`src/rtl/crossgrid_pkg.sv`:
```
// Shared encodings for the crossgrid configuration controller: command ops,
// response status codes and controller FSM states.
package crossgrid_pkg;

    typedef enum logic [1:0] {
        OP_CONNECT    = 2'd0,
        OP_DISCONNECT = 2'd1,
        OP_QUERY      = 2'd2,
        OP_CLEAR_ALL  = 2'd3
    } op_t;

    typedef enum logic [1:0] {
        ST_OK       = 2'd0,
        ST_CONFLICT = 2'd1,
        ST_BAD_PORT = 2'd2,
        ST_NOT_CONN = 2'd3
    } status_t;

    typedef enum logic [1:0] {
        S_IDLE   = 2'd0,
        S_CHECK  = 2'd1,
        S_SETTLE = 2'd2,
        S_RESP   = 2'd3
    } state_t;

endpackage

```
`src/rtl/crossgrid_route_table.sv`:
```
// Per-output routing table ({valid, src} per dst) with lookup by dst and a
// registered crosspoint decode that lands in the same cycle as the table write.
module crossgrid_route_table
    import crossgrid_pkg::*;
#(
    parameter int number_ports = 4,
    localparam int PW = $clog2(number_ports)
) (
    input  logic                             clk,
    input  logic                             rst_n,
    input  logic                             wr_en,
    input  logic [PW-1:0]                    wr_dst,
    input  logic [PW-1:0]                    wr_src,
    input  logic                             clr_en,
    input  logic [PW-1:0]                    clr_dst,
    input  logic                             clr_all,
    input  logic [PW-1:0]                    lk_dst,
    output logic                             lk_valid,
    output logic [PW-1:0]                    lk_src,
    output logic                             any_valid,
    output logic [number_ports*number_ports-1:0] ctr
);

    localparam logic [PW:0] NP = (PW+1)'(number_ports);

    logic [number_ports-1:0]         tbl_v, tbl_v_n;
    logic [number_ports-1:0][PW-1:0] tbl_s, tbl_s_n;
    logic [number_ports*number_ports-1:0] ctr_n;

    always_comb begin
        tbl_v_n = tbl_v;
        tbl_s_n = tbl_s;
        if (clr_all)
            tbl_v_n = '0;
        if (clr_en && ({1'b0, clr_dst} < NP))
            tbl_v_n[clr_dst] = 1'b0;
        if (wr_en && ({1'b0, wr_dst} < NP)) begin
            tbl_v_n[wr_dst] = 1'b1;
            tbl_s_n[wr_dst] = wr_src;
        end
    end

    // Decode from the next-state table so ctr moves on the same edge as the write.
    always_comb begin
        ctr_n = '0;
        for (int unsigned j = 0; j < number_ports; j++)
            for (int unsigned i = 0; i < number_ports; i++)
                if (tbl_v_n[j] && (tbl_s_n[j] == i[PW-1:0]))
                    ctr_n[i*number_ports + j] = 1'b1;
    end

    always_ff @(posedge clk or negedge rst_n) begin
        if (!rst_n) begin
            tbl_v <= '0;
            tbl_s <= '0;
            ctr   <= '0;
        end else begin
            tbl_v <= tbl_v_n;
            tbl_s <= tbl_s_n;
            ctr   <= ctr_n;
        end
    end

    always_comb begin
        lk_valid = 1'b0;
        lk_src   = '0;
        if ({1'b0, lk_dst} < NP) begin
            lk_valid = tbl_v[lk_dst];
            lk_src   = tbl_s[lk_dst];
        end
    end

    assign any_valid = |tbl_v;

endmodule

```
`src/rtl/crossgrid_ctrl.sv`:
```
// Command/response controller for the crossgrid fabric: validates commands
// against the routing table, updates ctr and holds cfg_stable low while it settles.
module crossgrid_ctrl
    import crossgrid_pkg::*;
#(
    parameter int number_ports  = 4,
    parameter int settle_cycles = 2,
    localparam int PW = $clog2(number_ports)
) (
    input  logic                                 clk,
    input  logic                                 rst_n,
    input  logic                                 cmd_valid,
    output logic                                 cmd_ready,
    input  logic [1:0]                           cmd_op,
    input  logic [PW-1:0]                        cmd_src,
    input  logic [PW-1:0]                        cmd_dst,
    output logic                                 rsp_valid,
    input  logic                                 rsp_ready,
    output logic [1:0]                           rsp_status,
    output logic [PW-1:0]                        rsp_src,
    output logic [number_ports*number_ports-1:0] ctr,
    output logic                                 cfg_stable
);

    localparam logic [PW:0] NP = (PW+1)'(number_ports);
    localparam int CW = (settle_cycles < 1) ? 1 : $clog2(settle_cycles + 1);

    state_t        state;
    op_t           op_q;
    logic [PW-1:0] src_q, dst_q;
    logic [CW-1:0] cnt;

    logic          lk_valid, any_valid;
    logic [PW-1:0] lk_src;

    status_t       ev_status;
    logic [PW-1:0] ev_src;
    logic          ev_change, ev_wr, ev_clr, ev_clr_all;
    logic          bad_src, bad_dst, in_check;

    assign bad_src  = ({1'b0, src_q} >= NP);
    assign bad_dst  = ({1'b0, dst_q} >= NP);
    assign in_check = (state == S_CHECK);

    always_comb begin
        ev_status  = ST_OK;
        ev_src     = src_q;
        ev_change  = 1'b0;
        ev_wr      = 1'b0;
        ev_clr     = 1'b0;
        ev_clr_all = 1'b0;
        case (op_q)
            OP_CONNECT: begin
                if (bad_src || bad_dst) begin
                    ev_status = ST_BAD_PORT;
                end else if (!lk_valid) begin
                    ev_wr     = 1'b1;
                    ev_change = 1'b1;
                end else if (lk_src != src_q) begin
                    ev_status = ST_CONFLICT;
                    ev_src    = lk_src;
                end
            end
            OP_DISCONNECT: begin
                if (bad_src || bad_dst) begin
                    ev_status = ST_BAD_PORT;
                end else if (lk_valid && (lk_src == src_q)) begin
                    ev_clr    = 1'b1;
                    ev_change = 1'b1;
                end else begin
                    ev_status = ST_NOT_CONN;
                end
            end
            OP_QUERY: begin
                if (bad_dst) begin
                    ev_status = ST_BAD_PORT;
                end else if (lk_valid) begin
                    ev_src = lk_src;
                end else begin
                    ev_status = ST_NOT_CONN;
                    ev_src    = '0;
                end
            end
            default: begin
                ev_clr_all = any_valid;
                ev_change  = any_valid;
            end
        endcase
    end

    crossgrid_route_table #(
        .number_ports (number_ports)
    ) u_table (
        .clk       (clk),
        .rst_n     (rst_n),
        .wr_en     (in_check && ev_wr),
        .wr_dst    (dst_q),
        .wr_src    (src_q),
        .clr_en    (in_check && ev_clr),
        .clr_dst   (dst_q),
        .clr_all   (in_check && ev_clr_all),
        .lk_dst    (dst_q),
        .lk_valid  (lk_valid),
        .lk_src    (lk_src),
        .any_valid (any_valid),
        .ctr       (ctr)
    );

    always_ff @(posedge clk or negedge rst_n) begin
        if (!rst_n) begin
            state      <= S_IDLE;
            cmd_ready  <= 1'b1;
            rsp_valid  <= 1'b0;
            rsp_status <= ST_OK;
            rsp_src    <= '0;
            cfg_stable <= 1'b1;
            cnt        <= '0;
            op_q       <= OP_CONNECT;
            src_q      <= '0;
            dst_q      <= '0;
        end else begin
            case (state)
                S_IDLE: begin
                    if (cmd_valid) begin
                        op_q      <= op_t'(cmd_op);
                        src_q     <= cmd_src;
                        dst_q     <= cmd_dst;
                        cmd_ready <= 1'b0;
                        state     <= S_CHECK;
                    end
                end
                S_CHECK: begin
                    rsp_status <= ev_status;
                    rsp_src    <= ev_src;
                    if (ev_change) begin
                        cfg_stable <= 1'b0;
                        cnt        <= CW'(settle_cycles);
                        state      <= S_SETTLE;
                    end else begin
                        rsp_valid <= 1'b1;
                        state     <= S_RESP;
                    end
                end
                S_SETTLE: begin
                    if (cnt == '0) begin
                        cfg_stable <= 1'b1;
                        rsp_valid  <= 1'b1;
                        state      <= S_RESP;
                    end else begin
                        cnt <= cnt - CW'(1);
                    end
                end
                default: begin
                    if (rsp_ready) begin
                        rsp_valid <= 1'b0;
                        cmd_ready <= 1'b1;
                        state     <= S_IDLE;
                    end
                end
            endcase
        end
    end

endmodule

```
`config.mk`:
```
export PLATFORM = ihp-sg13g2
export DESIGN_NAME = crossgrid_ctrl
export DESIGN_NICKNAME = d
export VERILOG_FILES = /design/src/rtl/crossgrid_pkg.sv /design/src/rtl/crossgrid_route_table.sv /design/src/rtl/crossgrid_ctrl.sv
export SDC_FILE = /design/constraint.sdc
export NUM_CORES = 1
export LEC_CHECK = 0
export ABC_AREA = 1
export BUFFER_PORTS_ARGS = -buffer_cell sg13g2_buf_4
export CAP_MARGIN = 20
export CORE_MARGIN = 20
export CORE_UTILIZATION = 28
export CTS_CLUSTER_SIZE = 4
export DETAILED_ROUTE_END_ITERATION = 10
export SLEW_MARGIN = 20
export SYNTH_ARGS = -nofsm -noshare
export SYNTH_HDL_FRONTEND = slang
export SYNTH_HIERARCHICAL = 1
export SYNTH_SLANG_ARGS = --single-unit
```
`constraint.sdc`:
```
create_clock -name clk -period 2.4 [get_ports clk]
set_input_delay 0.12 -clock clk [delete_from_list [all_inputs] [get_ports clk]]
set_output_delay 0.12 -clock clk [all_outputs]
set_load 0.03 [all_outputs]
```
==> results.md, run 1 <==
* Num CTS Buffers at 9
* Row Count at 30
* Crit start category: flip-flop
* Final cycle utilization of the critical path at 79.2%
* Drt drc at 0
* CTS tree: built
* Antenna Cells at 0
* Worst EP arrival at 2.00 ns
* Setup Fix Bufs, Post-CTS at 0
* CP max stage cell: nor2_1
* Pin count of the biggest net entering global routing at 9
* Most numerous cell in the Yosys netlist: nand2_1
* TritonCTS Sinks at 45
* Final Hold Slack at between 0.06 and 0.07 ns
* Worst path depth at 11
* Worst reg2reg endpoint: u_table/ctr[13]
* Avg WL per Cell at 21.4 um
* Initial antenna violation count at 0
* Crit end category: flip-flop
* CTS H-tree depth at 3
* Crit path time final at about 1.9 ns
* Fin. Hold Viols at 0
* Multi-input gate area at ~1500 um2
* IO buf count at 32
* Initial DRC count at 68
* Max-slew violations at 0
* Fmax at between 0.5 and 0.6 GHz
* Worst r2r src: dst_q[0]
* Crit path launch: dst_q[0]
* Setup tns final at 0 ns
* Taps Inserted at 0
* Worst slew margin at between 80% and 90%
* Worst setup path end: u_table/ctr[13]
* Initial core utilization at a little under 30%
* Pwr Total at ~2.6 mW
* Core area at between 10000 and 15000 um2
* Area growth syn-to-layout at 17.4%
* Max Clock Skew at between 0.007 and 0.008 ns
* Routed wire length at 6640 um
* Critical path buffers and inverters at 3
* Worst skew pair latency at about 0.23 ns
* WS Path Type: flip-flop to flip-flop
* HPWL after DPL at roughly 5200 um
* Reg-to-reg slack, setup at 0.50 ns
* Vias/cell at between 5 and 6
* Pre-antenna DRT Iters at 4
* Max VDD drop at approximately 0.0043 V
* Clk buf depth at 2
* Routability cong. at roughly 0.50
* Synth cell count leaders: 58 x nand2_1, 45 x dfrbpq_1, 28 x inv_1, 28 x nor2_1, 20 x nand2_2
* IO Count at 33
* YS warnings at 4
* CTS Root Cell: buf_4
* Max-fanout violation count at 0
* Critical-path cell list: buf_1 > inv_1 > nand2_1 > a22oi_1 > nor3_2 > inv_1 > nor2_1 > nand3_1 > nand2b_1 > nand2_2 > nor2_1
* RSZ-0062 raised after global routing: false
* LEAKAGE at 568 nW
* Post-detailed-route count of antenna-violating nets at 0
* Status: complete, no violations
* Area of the mapped netlist at ~4000 um2
* GRT Total Usage at between 3 and 4%
* Reg2Reg Depth at 11
* Worst-path clk slew at 0.05 ns
* Fin nets at ~320
* Final Setup Violations at 0
* Max-Cap Viols at 0
* CP top delay family: simple AND/OR/NAND/NOR gates
* Worst Path Max Fanout at 8
* Pwr/cell area at 558 nW/um2
* Top FF cell, synth: dfrbpq_1
* Die area at between 20000 and 30000 um2
* Die X at 159 um
* Post-synth top area share at a little under three fifths
* Mapped Cells at 256
* Share of cells above drive strength 1 at roughly a quarter
* # fillers at ~900
* Hold_buf cts at 0
* Post-CTS sizing at 0
* Mean post-synth cell area at between 15 and 20 um2
* Via count at about 1700
* Grt total ovfl at 0
* Flops & latches, synth at 45
* Post-synthesis sequential area ratio at 55.7%
* Syn nets at between 200 and 300
* Synth unique cells at 21
* Vias in the first global route at roughly 1900
* Area contributors post-synth: dfrbpq_1 56%, nand2_1 11%, nand2_2 5.5%
* Sequential cell area at between 2000 and 2500 um2
* First-pass GRT wire length at ~11000 um
* Height of the die at ~160 um
* Hold path cells at 3
* Worst-margin pin slew at approximately 0.38 ns
* Area leader, netlist: dfrbpq_1
* Worst min-delay path class: input pin to flip-flop
* Critical Path Max Stage Delay at ~0.31 ns
* Worst path required time at ~2.5 ns
## final cells by class
type	count	share of cell area [%]
flip-flops and latches	45	47.5
multi-input cells	173	32.7
repair buffers	42	11.6
inverters	38	5.00
clock buffers	9	2.81
clock inverters	3	0.352
## where the power goes
group          total, mW  internal [mW]  switching (mW)
sequential          1.46           1.33           0.130
combinational      0.827          0.323           0.504
clock              0.305          0.142           0.163
total               2.59           1.79           0.797
## logic make-up after synthesis
family | count (synthesis) | synth area share [%]
flip-flops | 45 | 55.7
AO/OA/AOI/OAI | 27 | 6.46
AND/OR/NAND/NOR | 142 | 30.2
XOR/XNOR | 1 | 0.367
multiplexers | 3 | 1.38
buffers and inverters | 38 | 5.87
## per-stage QoR
| stage | setup slack [ns] | util (%) | cell area [um2] | instances |
|---|---|---|---|---|
| global route | 0.313 | 34.5 | 4640 | 310 |
| detailed placement | 0.523 | 33.5 | 4500 | 298 |
| floorplan | 0.797 | - | 3960 | 256 |
| CTS | 0.508 | 34.5 | 4640 | 310 |
| finish | 0.499 | 34.5 | 4640 | 310 |
| global placement | 0.643 | 33.5 | 4500 | 298 |
## per-layer routing
layer	vias up	part of all wire [%]	global-route usage [%]	routed length, um
Metal5	-	0	0	0
Metal4	0	0.53	0	35
Metal3	10	49	6.75	3260
Metal2	759	50	8.32	3350
Metal1	946	-	-	-
## flip-flops by register name (all words and copies together) (netlist names), 2 cells and up
name,cells
rsp_src,2
u_table/tbl_s,8
dst_q,2
rsp_status,2
cnt,2
src_q,2
u_table/tbl_v,4
u_table/ctr,16
state,2
op_q,2
## layout by cell type, fill, tap and decap left out, drive strengths merged, types with 2 or more instances in the layout
| master | count |
|---|---|
| a22oi | 6 |
| buf | 51 |
| nand4 | 2 |
| nand3 | 13 |
| nand2b | 5 |
| dfrbpq | 45 |
| mux2 | 3 |
| nand2 | 78 |
| o21ai | 8 |
| a21oi | 13 |
| nor2b | 5 |
| nor2 | 35 |
| inv | 41 |
| nor3 | 3 |
## tightest hold or removal path, cell delays in order
cell and delay, ns:
buf_4 0.06, nor2_1 0.06, a21oi_1 0.03
## how the worst min path moves through the flow
| stage | start | endpoint | slack (ns) |
|---|---|---|---|
| after floorplan | rst_n | cfg_stable | 0.22 |
| after global placement | cfg_stable | cfg_stable | 0.29 |
| after detailed placement | rsp_status[1] | rsp_status[1] | 0.29 |
| after CTS | cmd_valid | cmd_ready | 0.06 |
| after global routing | cmd_valid | cmd_ready | 0.05 |
| final | cmd_op[0] | op_q[0] | 0.06 |
(Power assumes the default switching activity.)
==> inputs of run 2 (changes only) <==
Clock period 2.4 ns to 1.9 ns, I/O delays scaled along.
==> run 2 against run 1 <==
  * Critical path type unchanged
  * First-iteration DRC count is the same
  * Hold slack lost 0.027 ns
  * Critical endpoint is now u_table/ctr[2]
  * Worst setup slack lost 0.25 ns
  * Count of clock-buffer cells in the layout is the same
  * Largest power group unchanged
  * Sequential cell count is the same
  * Sequential share of layout area shrank 0.26 points
  * Via count grew 1.5%
  * Highest routed layer is now Metal5
  * Die area is the same
  * Critical path depth grew 3
  * Global-route usage is essentially flat
  * Routed wire length shrank 1.5%
==> results.md, run 2 (synthesized netlist as in run 1, its figures left out) <==
* Initial DRC count at 68 (unchanged)
* WS Path Type: flip-flop to flip-flop
* Setup ws final at 0.249 ns (-0.250 ns)
* Routed Metal4 length at 169 um (+380%)
* Largest registers: u_table/ctr x16, u_table/tbl_s x8, u_table/tbl_v x4
* Pre-antenna DRT Iters at 4 (unchanged)
* Vias in the first global route at 1792 (-6.4%)
* Fin nets at 322 (+0.94%)
* Commonest cells after routing, fill and taps aside: 58 x nand2_1, 45 x dfrbpq_1, 41 x buf_4
* HPWL after DPL at 5200 um (-0.71%)
* Height of the die at 159 um (unchanged)
* Max-slew violations at 0 (unchanged)
* Max Clock Skew at 0.00623 ns (-0.00173 ns)
* Fin. Hold Viols at 0 (unchanged)
* Max-fanout violation count at 0 (unchanged)
* Drt drc at 0 (unchanged)
* Setup Fix Bufs, Post-CTS at 0 (unchanged)
* Worst EP arrival at 1.76 ns (-0.24 ns)
* Antenna Cells at 0 (unchanged)
* Routed wire length at 6540 um (-1.5%)
* Worst Path Max Fanout at 8 (unchanged)
* Sequential share of power at 56.4% (about the same)
* CTS Root Cell: buf_4
* Number of flip-flops in the largest register at 16 (unchanged)
* Core area at 13400 um2 (unchanged)
* Area growth syn-to-layout at 18.0%
* Worst path required time at 2.01 ns (-0.49 ns)
* Hold Startpoint: cmd_valid
* Final cycle utilization of the critical path at 86.9% (+7.7 points)
* CTS tree: built
* Top sig layer: Metal5
* Share of cells above drive strength 1 at 26.5% (+0.066 points)
* CTS H-tree depth at 3 (unchanged)
* WL Metal3 at 3110 um (-4.5%)
* Fmax at 0.606 GHz (+15%)
* Commonest non-fill, non-tap cell in the layout: nand2_1
* Initial core utilization at 29.4% (unchanged)
* Crit start category: flip-flop
* Clk buf depth at 2 (unchanged)
* Clock share of power at 11.4% (-0.4 points)
* Worst-margin pin slew at 0.208 ns (-0.168 ns)
* Worst r2r src: dst_q[1]
* Worst min-delay path class: input pin to flip-flop
* Crit end category: flip-flop
* Pwr Total at 3.27 mW (+26%)
* Avg WL per Cell at 20.9 um (-2.5%)
* Placement Setup Slack at 0.138 ns (-0.385 ns)
* Via count at 1741 (+1.5%)
* Max-Cap Viols at 0 (unchanged)
* Pwr/cell area at 700 nW/um2 (+25%)
* Biggest register: u_table/ctr
* Metal2 WL at 3230 um (-3.5%)
* Crit path time final at 1.65 ns (-0.250 ns)
* IO Count at 33 (unchanged)
* Grt total ovfl at 0 (unchanged)
* Die area at 25200 um2 (unchanged)
* Row Count at 30 (unchanged)
* Combinational fraction of design power at 32.2% (+0.3 points)
* P_sw at 996 uW (+25%)
* Routability cong. at 0.497 (about the same)
* Die X at 159 um (unchanged)
* Vias/cell at 5.56 (+0.54%)
* Final Setup Violations at 0 (unchanged)
* Worst slew margin at 91.7% (+6.7 points)
* Initial antenna violation count at 0 (unchanged)
* Status: complete, no violations
* Worst skew pair latency at 0.23 ns (about the same)
* Power Internal at 2.27 mW (+27%)
* Hold_buf cts at 0 (unchanged)
* Setup tns final at 0 ns (unchanged)
* Post-detailed-route count of antenna-violating nets at 0 (unchanged)
* Max VDD drop at 0.00684 V (+58%)
* Sw Ratio at 30.5% (-0.28 points)
* Pin count of the biggest net entering global routing at 9 (unchanged)
* First-pass GRT wire length at 10500 um (-1.5%)
* TritonCTS Sinks at 45 (unchanged)
* IO buf count at 32 (unchanged)
* RSZ-0062 raised after global routing: false
* Worst-path clk slew at 0.04 ns (about the same)
* Taps Inserted at 0 (unchanged)
* LEAKAGE at 572 nW (+0.77%)
* Num CTS Buffers at 9 (unchanged)
* GRT Total Usage at 3.72% (-0.012 points)
* Crit path launch: dst_q[1]
* # fillers at 868 (-3.0%)
==> run 2: final cells by class <==
class                           count  area (um2)  area share, %
Clock buffer                        9         131           2.80
Sequential cell                    45        2200           47.2
Inverter                           38         232           4.97
Timing Repair Buffer               45         562           12.0
Multi-Input combinational cell    173        1520           32.6
Clock inverter                      3        16.3          0.350
==> run 2: path summary, 6_finish.rpt <==
kind | slack, ns | depth (start not counted) | to
max in group asynchronous | 1.33 | 3 | u_table/ctr[15]
min reg2reg | 0.30 | 2 | rsp_valid
min in group asynchronous | 0.06 | 1 | rsp_valid
max | 0.25 | 14 | u_table/ctr[2]
min | 0.04 | 3 | cmd_ready
max reg2reg | 0.25 | 14 | u_table/ctr[2]
==> run 2: what timing repair did <==
item                       4_1_cts  5_1_grt
hold endpoints to repair         0        0
setup endpoints to repair        0       19
gates resized for setup          0        1
==> run 2: critical path, stage by stage, from the launching register on <==
cell      delay [ns]
dfrbpq_1        0.27
buf_2           0.16
a21oi_1         0.05
a22oi_1         0.18
inv_2           0.06
nand2_2         0.04
nand2_2         0.05
nor2b_2         0.06
nand3_1         0.12
nor2_1          0.19
nand3_1         0.12
nand2_1         0.06
nand2_2         0.06
nand2_1         0.07
nor2_1          0.04
==> run 2: power by group through the flow <==
stage / Clock (mW) / Combinational, mW / Sequential (mW)
CTS: 0.389 / 1.06 / 1.85
finish: 0.374 / 1.05 / 1.84
global route: 0.418 / 1.18 / 1.87
detailed placement: 0 / 1.06 / 1.86
global placement: 0 / 1.05 / 1.86
floorplan: 0 / 0.632 / 1.92
==> run 2: layer usage <==
metal   vias to the layer above  global-route usage (%)
Metal2                      749                    8.75
Metal4                        3                       0
Metal5                        -                       0
Metal1                      959                       -
Metal3                       30                    6.38
==> run 2: metrics by stage <==
| stage | hold slack [ns] | instance area, um2 | instances | utilization [%] |
|---|---|---|---|---|
| 3_3_place_gp | 0.275 | 4520 | 301 | 33.6 |
| 4_1_cts | 0.0272 | 4670 | 313 | 34.7 |
| 5_1_grt | 0.0255 | 4670 | 313 | 34.7 |
| 6_report | 0.0379 | 4670 | 313 | 34.7 |
| 3_5_place_dp | 0.280 | 4520 | 301 | 33.6 |
| 2_1_floorplan | 0.192 | 3960 | 256 | - |
